===== config.mk =====
export PLATFORM = ihp-sg13g2
export DESIGN_NAME = button_conditioner
export DESIGN_NICKNAME = d
export VERILOG_FILES = /design/src/rtl/button_conditioner.sv
export SDC_FILE = /design/constraint.sdc
export NUM_CORES = 1
export LEC_CHECK = 0
export ABC_AREA = 1
export BUFFER_PORTS_ARGS = -buffer_cell sg13g2_buf_2
export CAP_MARGIN = 30
export CORE_MARGIN = 25
export CORE_UTILIZATION = 55
export DETAILED_ROUTE_END_ITERATION = 8
export PLACE_DENSITY = 0.76
export SYNTH_ARGS = -nofsm -noshare
export SYNTH_HDL_FRONTEND = slang
export SYNTH_SLANG_ARGS = --single-unit

===== constraint.sdc =====
create_clock -name clock -period 2.4 [get_ports clock]
set_clock_uncertainty 0.05 [all_clocks]
set_input_delay 0.36 -clock clock [delete_from_list [all_inputs] [get_ports clock]]
set_output_delay 0.36 -clock clock [all_outputs]
set_load 0.005 [all_outputs]

===== src/rtl/button_conditioner.sv =====
// Synchronises and debounces raw active-low buttons; emits clean levels plus press/release pulses.
// Define BUTTON_HOLD_REPEAT_EN to add hold-to-repeat press pulses.
module button_conditioner #(
  parameter int NUM_BUTTONS     = 3,
  parameter int DEBOUNCE_CYCLES = 500000,
  parameter int REPEAT_DELAY    = 25000000,
  parameter int REPEAT_PERIOD   = 5000000
) (
  input  logic                   clock,
  input  logic                   reset,
  input  logic [NUM_BUTTONS-1:0] buttonIn_n,
  output logic [NUM_BUTTONS-1:0] buttonLevel_n,
  output logic [NUM_BUTTONS-1:0] pressPulse,
  output logic [NUM_BUTTONS-1:0] releasePulse
);

  localparam int CntWidth = (DEBOUNCE_CYCLES > 1) ? $clog2(DEBOUNCE_CYCLES) : 1;
  localparam logic [CntWidth-1:0] CntLast = CntWidth'(DEBOUNCE_CYCLES - 1);

`ifdef BUTTON_HOLD_REPEAT_EN
  localparam int RptMax   = (REPEAT_DELAY > REPEAT_PERIOD) ? REPEAT_DELAY : REPEAT_PERIOD;
  localparam int RptWidth = $clog2(RptMax) + 1;
  localparam logic [RptWidth-1:0] RptFirst = RptWidth'(REPEAT_DELAY - 1);
  localparam logic [RptWidth-1:0] RptNext  = RptWidth'(REPEAT_PERIOD - 1);
`endif

  if (DEBOUNCE_CYCLES < 1 || REPEAT_DELAY < 1 || REPEAT_PERIOD < 1) begin : gBadParams
    $error("button_conditioner: DEBOUNCE_CYCLES, REPEAT_DELAY and REPEAT_PERIOD must be >= 1");
  end

  logic [NUM_BUTTONS-1:0] sync1;
  logic [NUM_BUTTONS-1:0] sync2;

  always_ff @(posedge clock) begin
    if (reset) begin
      sync1 <= '1;
      sync2 <= '1;
    end else begin
      sync1 <= buttonIn_n;
      sync2 <= sync1;
    end
  end

  for (genvar i = 0; i < NUM_BUTTONS; i++) begin : gChan
    logic                stableQ;
    logic                pressQ;
    logic                releaseQ;
    logic [CntWidth-1:0] cnt;
    logic                accept;
    logic                repeatDue;

    assign accept = (sync2[i] != stableQ) && (cnt == CntLast);

`ifdef BUTTON_HOLD_REPEAT_EN
    // Down-counter reloads on each due repeat; an accepted edge (either way) takes priority.
    logic [RptWidth-1:0] rptCnt;

    assign repeatDue = !stableQ && !accept && (rptCnt == '0);

    always_ff @(posedge clock) begin
      if (reset) begin
        rptCnt <= '0;
      end else if (accept) begin
        rptCnt <= sync2[i] ? '0 : RptFirst;
      end else if (!stableQ) begin
        rptCnt <= (rptCnt == '0) ? RptNext : rptCnt - 1'b1;
      end
    end
`else
    assign repeatDue = 1'b0;
`endif

    always_ff @(posedge clock) begin
      if (reset) begin
        stableQ  <= 1'b1;
        cnt      <= '0;
        pressQ   <= 1'b0;
        releaseQ <= 1'b0;
      end else begin
        pressQ   <= 1'b0;
        releaseQ <= 1'b0;
        if (sync2[i] == stableQ) begin
          cnt <= '0;
        end else if (cnt == CntLast) begin
          stableQ  <= sync2[i];
          cnt      <= '0;
          pressQ   <= ~sync2[i];
          releaseQ <= sync2[i];
        end else begin
          cnt <= cnt + 1'b1;
        end
        if (repeatDue) begin
          pressQ <= 1'b1;
        end
      end
    end

    assign buttonLevel_n[i] = stableQ;
    assign pressPulse[i]    = pressQ;
    assign releasePulse[i]  = releaseQ;
  end

endmodule


Word level (Yosys, flattened, before mapping)
Index checks and enable logic that the tools add are counted.

Add/subtract/negate cells: 3. Eq/ne operators: 6. Bitwise gates (word level): 9. Reduce and logical (&&, ||, !) cells: 9.

Operator list (number): adder 19 x 1 -> 19 bit, second input constant (3); == test 19 bit, second input constant (3); OR reduction 3 bit (6); inverter 1 bit (9); AND reduction 2 bit (3); == test 1 bit (3).

Register bits: 72. Logic and storage cells: 41.

Depth between registers and ports, before layout
Gate-level depths: netlist (run 1).

Word-level depth: 3. Gate-level depth with buffers: 16. Gate-level depth less buffers: 16.

Worst setup path after synthesis (run 1)
No wires, ideal clock.

Path kind: register -> register. Start point: register gChan[1].cnt[0]. End point: register gChan[1].cnt[18]. Setup time: 0.119 ns. Arrival time: 1.406 ns. Required time: 2.231 ns. Path slack: 0.825 ns. Stages on the path, launching flop included: 12. Cells stage by stage: dfrbpq_1 nand2_2 nor3_2 nand4_1 nor3_2 nand3_1 nor3_2 nand3_1 nor3_2 nand2_2 nand2b_2 nor2b_2.

Longest elaborated chain between the ends: 2.

RTL lines: start: declaration (RTL line 48) `logic [CntWidth-1:0] cnt;`; start signal: assignment (RTL line 90) `cnt <= cnt + 1'b1;`; branches (longest 2 deep; another with adder 19 x 1 -> 19 bit).

Parallel ways; which one is timed is not known. A chain may end at the register's enable or synchronous reset.

Final worst setup path (run 1)
Start point: register gChan[1].cnt[2]. End point: register gChan[1].cnt[18].

The elaborated chain is that of the path after synthesis.

==> results.yml, run 1 <==
clock_network:
  clock_path_buffers: 2
  tritoncts: "done"
  cts_buffers: 17
  clk_pin_slew_ns: 0.03
  htreeDepth: 4
  ctsHoldBuffers: 0
  clk_latency_ns: 0.33
  clock_sinks: 72
  cts_setup_buffers: 0
  postCtsResizedCells: 0
  cts_root_buf: "buf_4"
placement:
  hpwl_um: 5670
  place.gp.congestion: 0.469
  portBuffers: 13
critical_path:
  reg2reg_depth: 11
  worstPathRequired_ns: 2.56
  critPathCaptureType: "flip-flop"
  worstPathArrival_ns: 2.02
  startpoint_type: "flip-flop"
  r2r_end: "gChan[1].cnt[18]"
  r2r_slack_ns: 0.55
  crit_fanout: 4
  critical_path_class: "flip-flop to flip-flop"
  rr_startpoint: "gChan[1].cnt[2]"
floorplan:
  num_tap_cells: 0
  rows: 26
  die_h_um: 153
  start_util_pct: 58.1
  fp.dieW_um: 153
  ios: 14
  core_area_um2: 10100
  die_area_um2: 23500
timing:
  slew_headroom_pct: 91.4
  fmax_ghz: 0.540
  finalCritPeriodShare_pct: 77.2
  finalSetupViolations: 0
  holdWs_ns: 0.135
  worstMarginPinSlew_ns: 0.215
  min_period_ns: 1.85
  rsz0062_at_grt: "false"
  maxSlewViolCount: 0
  fanout_violations: 1
  finalHoldViolCount: 0
  fin_setup_tns_ns: 0
drt:
  metal3WireLength_um: 2970
  via_per_inst: 5.04
  finalWirelength_um: 7360
  drt-metal2-wl_um: 4340
  firstDrtPassIters: 7
  wl_metal4_um: 55
  routedWlPerCell_um: 16.0
  drc: 0
  postRouteAntennaNets: 0
  vias: 2320
  drtIter0Drc: 148
final_layout:
  final-seq-area_um2: 3530
  multiInputGateArea_um2: 1980
  diodes: 0
  fill_cells: 465
  post-route-util_pct: 68.3
  num-nets-final: 459
  drive_gt1_share_pct: 12.4
  syn_to_final_growth_pct: 17.5
synth:
  yosysSeqAreaShare_pct: 60.1
  syn_inst: 357
  syn_avg_cell_area_um2: 16.4
  synth_cell_types: 22
  synth_seq_cells: 72
  synth_area_um2: 5870
  yosysWarnings: 1
global_routing:
  grt_pass1_vias: 2370
  grt_pass1_wl_um: 12900
  grt_use_total_pct: 4.76
  grt_overflow: 0
  grt_max_degree: 17
  antenna_found_initial: 0
power_and_ir_drop:
  peakVddDrop_mv: 6.21
  power_density_nw_per_um2: 358
  p_leak_nw: 235
worst_hold_path:
  hold_start: "buttonIn_n[0]"
  hold_depth: 2
  hp-class: "primary input to flip-flop"
  min_to: "sync1[0]"
run_status:
  violations: "max-fanout violations"
  status: "complete, but fails checks"
flow_run:
  drv_cap: 0
synthesized netlist by cell type:
cell type	instances	share of area [%]
xnor2_1	3	0.74
nor4_1	5	0.93
nor4_2	1	0.37
nand2b_1	8	1.2
and2_1	1	0.15
nand2_2	10	1.9
tiehi	1	0.12
dfrbpq_1	72	60
nor2_1	76	9.4
nor3_2	6	1.7
inv_1	50	4.6
buf_1	12	1.5
o21ai_1	1	0.15
nor2b_1	5	0.77
nand3_1	10	1.5
nand2_1	24	3.0
nor2_2	3	0.56
nor3_1	54	8.3
nand4_1	6	1.1
nand2b_2	1	0.25
nor2b_2	6	1.3
a21oi_1	2	0.31
metrics by stage:
step | instances | power, mW | cell area, um2 | worst slack (ns)
after CTS | 460 | 2.49 | 6890 | 0.564
after detailed placement | 435 | 1.66 | 6460 | 0.589
after global placement | 435 | 1.66 | 6460 | 0.691
final | 460 | 2.47 | 6890 | 0.547
after global routing | 460 | 2.54 | 6890 | 0.339
after floorplan | 428 | 1.65 | 6380 | 0.825
registers in the layout (all words and copies together), names as in the netlist:
| register | flops |
|---|---|
| gChan.cnt | 57 |
| gChan.pressQ | 3 |
| gChan.releaseQ | 3 |
| gChan.stableQ | 3 |
| sync1 | 3 |
| sync2 | 3 |
placed cells by master (no fill, tap or decap):
cell	Yosys	final
nor2_1	76	76
dfrbpq_1	72	72
tiehi	1	72
inv_1	50	58
nor3_1	54	54
nand2_1	24	24
buf_8	0	16
buf_2	0	13
nand3_1	10	10
nand2_2	10	10
nand2b_1	8	8
nor2b_2	6	6
nand4_1	6	6
nor3_2	6	6
buf_1	12	6
nor4_1	5	5
nor2b_1	5	5
xnor2_1	3	3
nor2_2	3	3
a21oi_1	2	2
nor4_2	1	1
o21ai_1	1	1
and2_1	1	1
nand2b_2	1	1
buf_4	0	1
where the power goes:
| group | switching (mW) | internal, mW |
|---|---|---|
| combinational | 0.0221 | 0.00623 |
| clock | 0.313 | 0.512 |
| sequential | 0.00192 | 1.61 |
| total | 0.337 | 2.13 |
cell type report:
cell class                 count  share of cell area, %
multi-input combinational    222                   28.7
clock inverter                 8                  0.632
sequential                    72                   51.2
timing repair buffer          19                   2.34
clock buffer                  17                   5.68
tie                           72                   7.58
inverter                      50                   3.95
cells by family (layout without fill, tap and decap cells):
kind of cell	after synthesis	count (layout)	share of synthesized area [%]
AND/OR/NAND/NOR	216	216	32.5
flip-flops	72	72	60.1
buffers and inverters	62	94	6.12
AO/OA/AOI/OAI	3	3	0.464
XOR/XNOR	3	3	0.742
other	1	72	0.124
worst max-delay path by stage:
| stage | depth (start not counted) | from | to | slack [ns] |
|---|---|---|---|---|
| 2_1_floorplan | 11 | gChan[1].cnt[0] | gChan[1].cnt[18] | 0.82 |
| 3_3_place_gp | 14 | gChan[0].cnt[0] | gChan[0].cnt[18] | 0.69 |
| 3_5_place_dp | 11 | gChan[1].cnt[2] | gChan[1].cnt[18] | 0.59 |
| 4_1_cts | 11 | gChan[1].cnt[2] | gChan[1].cnt[18] | 0.56 |
| 5_1_grt | 11 | gChan[1].cnt[2] | gChan[1].cnt[18] | 0.34 |
| 6_report | 11 | gChan[1].cnt[2] | gChan[1].cnt[18] | 0.55 |
routing by layer:
layer / track usage (%) / vias to the layer above / share of wire (%)
Metal1: - / 1321 / -
Metal2: 12.7 / 977 / 59
Metal3: 6.97 / 22 / 40
Metal5: 0 / - / 0
Metal4: 0 / 0 / 0.75
worst max-delay path: stages (launching register included):
cell,delay (ns)
dfrbpq_1,0.20
inv_1,0.07
nor3_2,0.15
nand4_1,0.22
nor3_2,0.16
nand3_1,0.17
nor3_2,0.15
nand3_1,0.17
nor3_2,0.18
nand2_2,0.09
nand2b_2,0.04
nor2b_2,0.09
(Power assumes the default switching activity.)
==> run 2, diff against run 1 <==
Settings changed: CORE_UTILIZATION 55 to 54, PLACE_DENSITY 0.76 to 0.77.
Clock period 2.4 ns to 1.7 ns, I/O delays scaled along.
==> run 2 against run 1 <==
Compared with the run above:
- final cell count rose by 12%
- critical path depth rose by 7
- first-iteration DRC count fell by 22%
- non-clock buffer count rose by 57
- sequential share of layout area fell by 3.0 points
- largest cell class unchanged
- the run still ends with max-fanout violations unresolved
==> results.yml, run 2 (synthesis gave the netlist of run 1 again) <==
worst_hold_path:
  min_to: "sync1[2]"
  hold_depth: 2
  hold_start: "buttonIn_n[2]"
  hp-class: "primary input to flip-flop"
timing:
  maxSlewViolCount: 0
  worstMarginPinSlew_ns: 0.195
  finalCritPeriodShare_pct: 97.0
  finalHoldViolCount: 0
  slew_headroom_pct: 92.2
  min_period_ns: 1.65
  fin_setup_tns_ns: 0
  finalSetupViolations: 0
  holdWs_ns: 0.0348
  rsz0062_at_grt: "true"
  fmax_ghz: 0.606
  fanout_violations: 1
drt:
  finalWirelength_um: 8480
  firstDrtPassIters: 4
  drc: 0
  routedWlPerCell_um: 16.4
  drt-metal2-wl_um: 5040
  vias: 2534
  wl_metal4_um: 257
  drtIter0Drc: 116
  postRouteAntennaNets: 0
  metal3WireLength_um: 3180
  via_per_inst: 4.90
critical_path:
  path_delay_family: "buffers and inverters"
  worstPathRequired_ns: 1.86
  cp.depth: 18
  critPathCaptureType: "flip-flop"
  reg2reg_depth: 18
  slowest_stage: "dfrbpq_1"
  crit_path_max_incr_delay_ns: 0.19
  startpoint_type: "flip-flop"
  worstPathArrival_ns: 1.81
  critical_path_class: "flip-flop to flip-flop"
  crit_fanout: 3
  rr_startpoint: "gChan[2].cnt[2]"
  path_cells: "nor2b_2 > nand2_2 > nor2b_2 > nand2_2 > nor2b_2 > buf_1 > buf_1 > buf_1 > buf_1 > buf_1 > buf_1 > buf_1 > buf_1 > buf_1 > buf_1 > buf_1 > buf_1 > nor3_1"
  cpMostUsedCell: "buf_1"
  r2r_slack_ns: 0.05
  r2r_end: "gChan[2].cnt[6]"
  cp_num_buf_inv: 12
global_routing:
  grt_pass1_wl_um: 13100
  grt_use_total_pct: 4.86
  grt_max_degree: 17
  grt_pass1_vias: 2337
  antenna_found_initial: 0
  grtUsagemetal2_pct: 13.1
  use_metal3_pct: 7.07
  grt-busiest-layer: "Metal2"
  grt_overflow: 0
  use_metal4_pct: 0
run_status:
  violations: "max-fanout violations"
  status: "complete, but fails checks"
clock_network:
  cts_buffers: 17
  tritoncts: "done"
  clk_latency_ns: 0.33
  clock_sinks: 72
  cts_root_buf: "buf_4"
  clk_pin_slew_ns: 0.03
  htreeDepth: 4
  ctsHoldBuffers: 0
  clock_path_buffers: 2
floorplan:
  die_area_um2: 23800
  num_tap_cells: 0
  ios: 14
  core_area_um2: 10600
  rows: 27
  die_h_um: 154
  start_util_pct: 55.5
  fp.dieW_um: 154
final_layout:
  post-route-util_pct: 69.5
  layout_common_cells: "nor2_1 (76), tiehi (72), dfrbpq_1 (65), buf_1 (61), inv_1 (57)"
  fin_cells: 517
  top_register: "gChan.cnt"
  syn_to_final_growth_pct: 25.3
  mostFrequentLayoutCell: "nor2_1"
  largest_register_ffs: 57
  final-seq-area_um2: 3540
  multiInputGateArea_um2: 2000
  num-nets-final: 516
  drive_gt1_share_pct: 14.3
  fill_cells: 504
  diodes: 0
flow_run:
  drv_cap: 0
power_and_ir_drop:
  p_leak_nw: 235
  peakVddDrop_mv: 3.99
  total_power_mw: 3.49
  power_density_nw_per_um2: 474
placement:
  hpwl_um: 5930
  place.gp.congestion: 0.476
  portBuffers: 13
  placed_cells: 444
## run 2: cell count changes in the layout (fill, tap and decap cells not counted), sizes merged
cell,before,now
buf,36,93
## run 2: worst max-delay path by stage
| stage | startpoint | to |
|---|---|---|
| finish | gChan[2].cnt[2] | gChan[2].cnt[6] |
| global route | gChan[2].cnt[0] | gChan[2].cnt[6] |
| CTS | gChan[0].cnt[0] | gChan[0].cnt[18] |
| detailed placement | gChan[2].cnt[0] | gChan[2].cnt[17] |
| global placement | gChan[2].cnt[0] | gChan[2].cnt[18] |
| floorplan | gChan[1].cnt[0] | gChan[1].cnt[18] |
## run 2: layout make-up
cell class | instances | share of cell area, %
clock buffers | 17 | 5.33
inverters | 50 | 3.72
repair buffers | 76 | 7.87
multi-input cells | 222 | 27.3
clock inverters | 8 | 0.592
flip-flops and latches | 72 | 48.1
tie cells | 72 | 7.10
## run 2: per-layer routing
layer,vias up,share of wire [%]
Metal1,1427,-
Metal5,-,0
Metal2,1061,59
Metal4,0,3.0
Metal3,46,37
## run 2: metrics by stage
step | setup slack, ns | cell area, um2
final | 0.0502 | 7360
after global routing | -0.114 | 7360
after CTS | 0.0127 | 6980
after detailed placement | -0.0445 | 6530
after global placement | 0.111 | 6530
after floorplan | 0.125 | 6380
## run 2: where the power goes
| group | switching, mW | internal (mW) |
|---|---|---|
| registers | 0.00275 | 2.28 |
| logic | 0.0311 | 0.00942 |
| clock network | 0.442 | 0.722 |
## run 2: repair_timing
action / in CTS / in global routing
setup endpoints to repair: 4 / 11
setup buffers: 2 / 47
resized for setup: 1 / 14
pin swaps: 2 / 11
## run 2: worst register-to-register path, stage by stage, from the launching register on
cell and delay [ns]:
dfrbpq_1 0.19, nor2b_2 0.13, nand2_2 0.06, nor2b_2 0.07
nand2_2 0.06, nor2b_2 0.09, buf_1 0.09, buf_1 0.07
buf_1 0.06, buf_1 0.06, buf_1 0.07, buf_1 0.07
buf_1 0.07, buf_1 0.07, buf_1 0.07, buf_1 0.07
buf_1 0.07, buf_1 0.07, nor3_1 0.05
==> run 3, diff against run 2 <==
Settings changed: ABC_AREA 1 to 0.
==> run 3 against run 2 <==
Compared with the run above:
- the flow still finishes with violations (max-fanout violations)
- register-to-register slack gained 0.15 ns
- non-clock buffer count down 47
- sequential power is essentially flat
- sequential cell count stayed put
- routed wire length increased by 3.6%
- core utilization fell by 4.8 points
- die area up 5.8%
- largest power group unchanged
==> results.yml, run 3 <==
run_status:
  status: "complete, but fails checks"
  violations: "max-fanout violations"
synth:
  yosys.area.top_type: "dfrbpq_1"
  synth_top_area_share_pct: 55.4
  syn_inst: 353
  yosysSeqAreaShare_pct: 55.4
  synth_commonest_cells: "dfrbpq_1 (72), nor2_1 (47), xnor2_1 (38)"
  yosysMostFrequentCell: "dfrbpq_1"
  syn_avg_cell_area_um2: 18.1
  synth_cell_types: 25
  yosysWarnings: 1
  synth_area_um2: 6370
  synth_ff_type: "dfrbpq_1"
  synthTopCellsByArea: "dfrbpq_1 (55%), xnor2_1 (8.7%), nor2_1 (5.4%)"
  synth_seq_cells: 72
global_routing:
  grt_pass1_wl_um: 15100
  grt_use_total_pct: 5.05
  grt_pass1_vias: 2607
  antenna_found_initial: 0
  grt_overflow: 0
  grt_max_degree: 17
clock_network:
  cts_buffers: 17
  postCtsResizedCells: 0
  clk_pin_slew_ns: 0.03
  ctsHoldBuffers: 0
  clk_latency_ns: 0.34
  clock_sinks: 72
  htreeDepth: 4
  cts_root_buf: "buf_4"
  tritoncts: "done"
  clock_path_buffers: 2
  cts_setup_buffers: 0
timing:
  fanout_violations: 1
  worstMarginPinSlew_ns: 0.294
  finalHoldViolCount: 0
  maxSlewViolCount: 0
  finalSetupViolations: 0
  fin_setup_tns_ns: 0
  finalCritPeriodShare_pct: 88.1
  rsz0062_at_grt: "false"
  fmax_ghz: 0.668
  min_period_ns: 1.50
  slew_headroom_pct: 88.3
placement:
  hpwl_um: 6360
  placed_cells: 429
  portBuffers: 13
  placed_cell_area_um2: 6960
  place.gp.congestion: 0.463
critical_path:
  worstPathRequired_ns: 1.86
  startpoint_type: "flip-flop"
  critical_path_class: "flip-flop to flip-flop"
  worstPathArrival_ns: 1.66
  critPathCaptureType: "flip-flop"
  crit_fanout: 8
floorplan:
  fp.dieW_um: 159
  core_area_um2: 11400
  start_util_pct: 55.7
  rows: 28
  die_area_um2: 25200
  ios: 14
  die_h_um: 159
  num_tap_cells: 0
worst_hold_path:
  hp-class: "primary input to flip-flop"
final_layout:
  num-nets-final: 453
  fill_cells: 554
  largest_register_ffs: 57
  top_register: "gChan.cnt"
  post-route-util_pct: 64.7
  layout_common_cells: "dfrbpq_1 (72), tiehi (72), nor2_1 (47), xnor2_1 (38), inv_1 (28)"
  fin_area_um2: 7400
  diodes: 0
  drive_gt1_share_pct: 8.15
  fin_cells: 454
  syn_to_final_growth_pct: 16.1
drt:
  via_per_inst: 5.60
  routedWlPerCell_um: 19.3
  vias: 2543
  firstDrtPassIters: 5
  drtIter0Drc: 205
  drc: 0
  finalWirelength_um: 8780
  postRouteAntennaNets: 0
flow_run:
  drv_cap: 0
power_and_ir_drop:
  total_power_mw: 3.51
  peakVddDrop_mv: 5.40
  power_density_nw_per_um2: 474
  p_leak_nw: 285
run 3: cell count changes in the layout (fill, tap and decap cells not counted), sizes merged, moves of 13 or more:
| cell | before | now |
|---|---|---|
| nor3 | 60 | 25 |
| nand2 | 34 | 13 |
| nor2 | 79 | 47 |
| nand4 | 6 | 20 |
| inv | 58 | 28 |
| buf | 93 | 46 |
| xor2 | 0 | 13 |
| xnor2 | 3 | 38 |
run 3: through the flow:
| step | hold slack [ns] | setup WS, ns |
|---|---|---|
| 3_3_place_gp | 0.219 | 0.289 |
| 2_1_floorplan | 0.216 | 0.534 |
| 3_5_place_dp | 0.221 | 0.181 |
| 6_report | 0.0314 | 0.202 |
| 5_1_grt | 0.00892 | 0.0309 |
| 4_1_cts | 0.0225 | 0.178 |
run 3: cells by family after synthesis:
| family | count (synthesis) | share of synthesized area [%] |
|---|---|---|
| flops | 72 | 55.4 |
| xor+xnor | 51 | 11.6 |
| simple gates | 169 | 25.3 |
| buf+inv | 44 | 4.67 |
| other cells | 1 | 0.114 |
| mux | 5 | 1.42 |
| compound gates | 11 | 1.57 |
run 3: layout make-up:
cell class / count / area [um2] / share of cell area, %
sequential: 72 / 3530 / 47.7
multi-input combinational: 236 / 2540 / 34.3
tie: 72 / 523 / 7.07
clock buffer: 17 / 392 / 5.30
timing repair buffer: 29 / 261 / 3.53
inverter: 20 / 109 / 1.47
clock inverter: 8 / 43.5 / 0.589
run 3: worst paths after layout:
path                      to  slack (ns)       startpoint  cells past startpoint
max reg2reg  gChan[1].cnt[9]        0.20  gChan[1].cnt[0]                      5
max          gChan[1].cnt[9]        0.20  gChan[1].cnt[0]                      5
min reg2reg         sync2[0]        0.23         sync1[0]                      1
min                 sync1[1]        0.03    buttonIn_n[1]                      2
run 3: power breakdown:
group / internal, mW / total [mW] / switching (mW)
logic: 0.00977 / 0.0420 / 0.0322
clock network: 0.723 / 1.18 / 0.460
registers: 2.28 / 2.28 / 0.00373
run 3: critical path: stages, from the launching register on:
cell	delay, ns
dfrbpq_1	0.23
nand4_1	0.28
or4_1	0.28
o21ai_1	0.26
buf_2	0.20
nor2_1	0.06
run 3: metal layers:
layer / track usage [%] / vias up / share of wire (%) / wire length (um)
Metal1: - / 1377 / - / -
Metal2: 12.7 / 1126 / 55 / 4820
Metal3: 7.98 / 40 / 43 / 3820
Metal4: 0 / 0 / 1.7 / 149
Metal5: 0 / - / 0 / 0
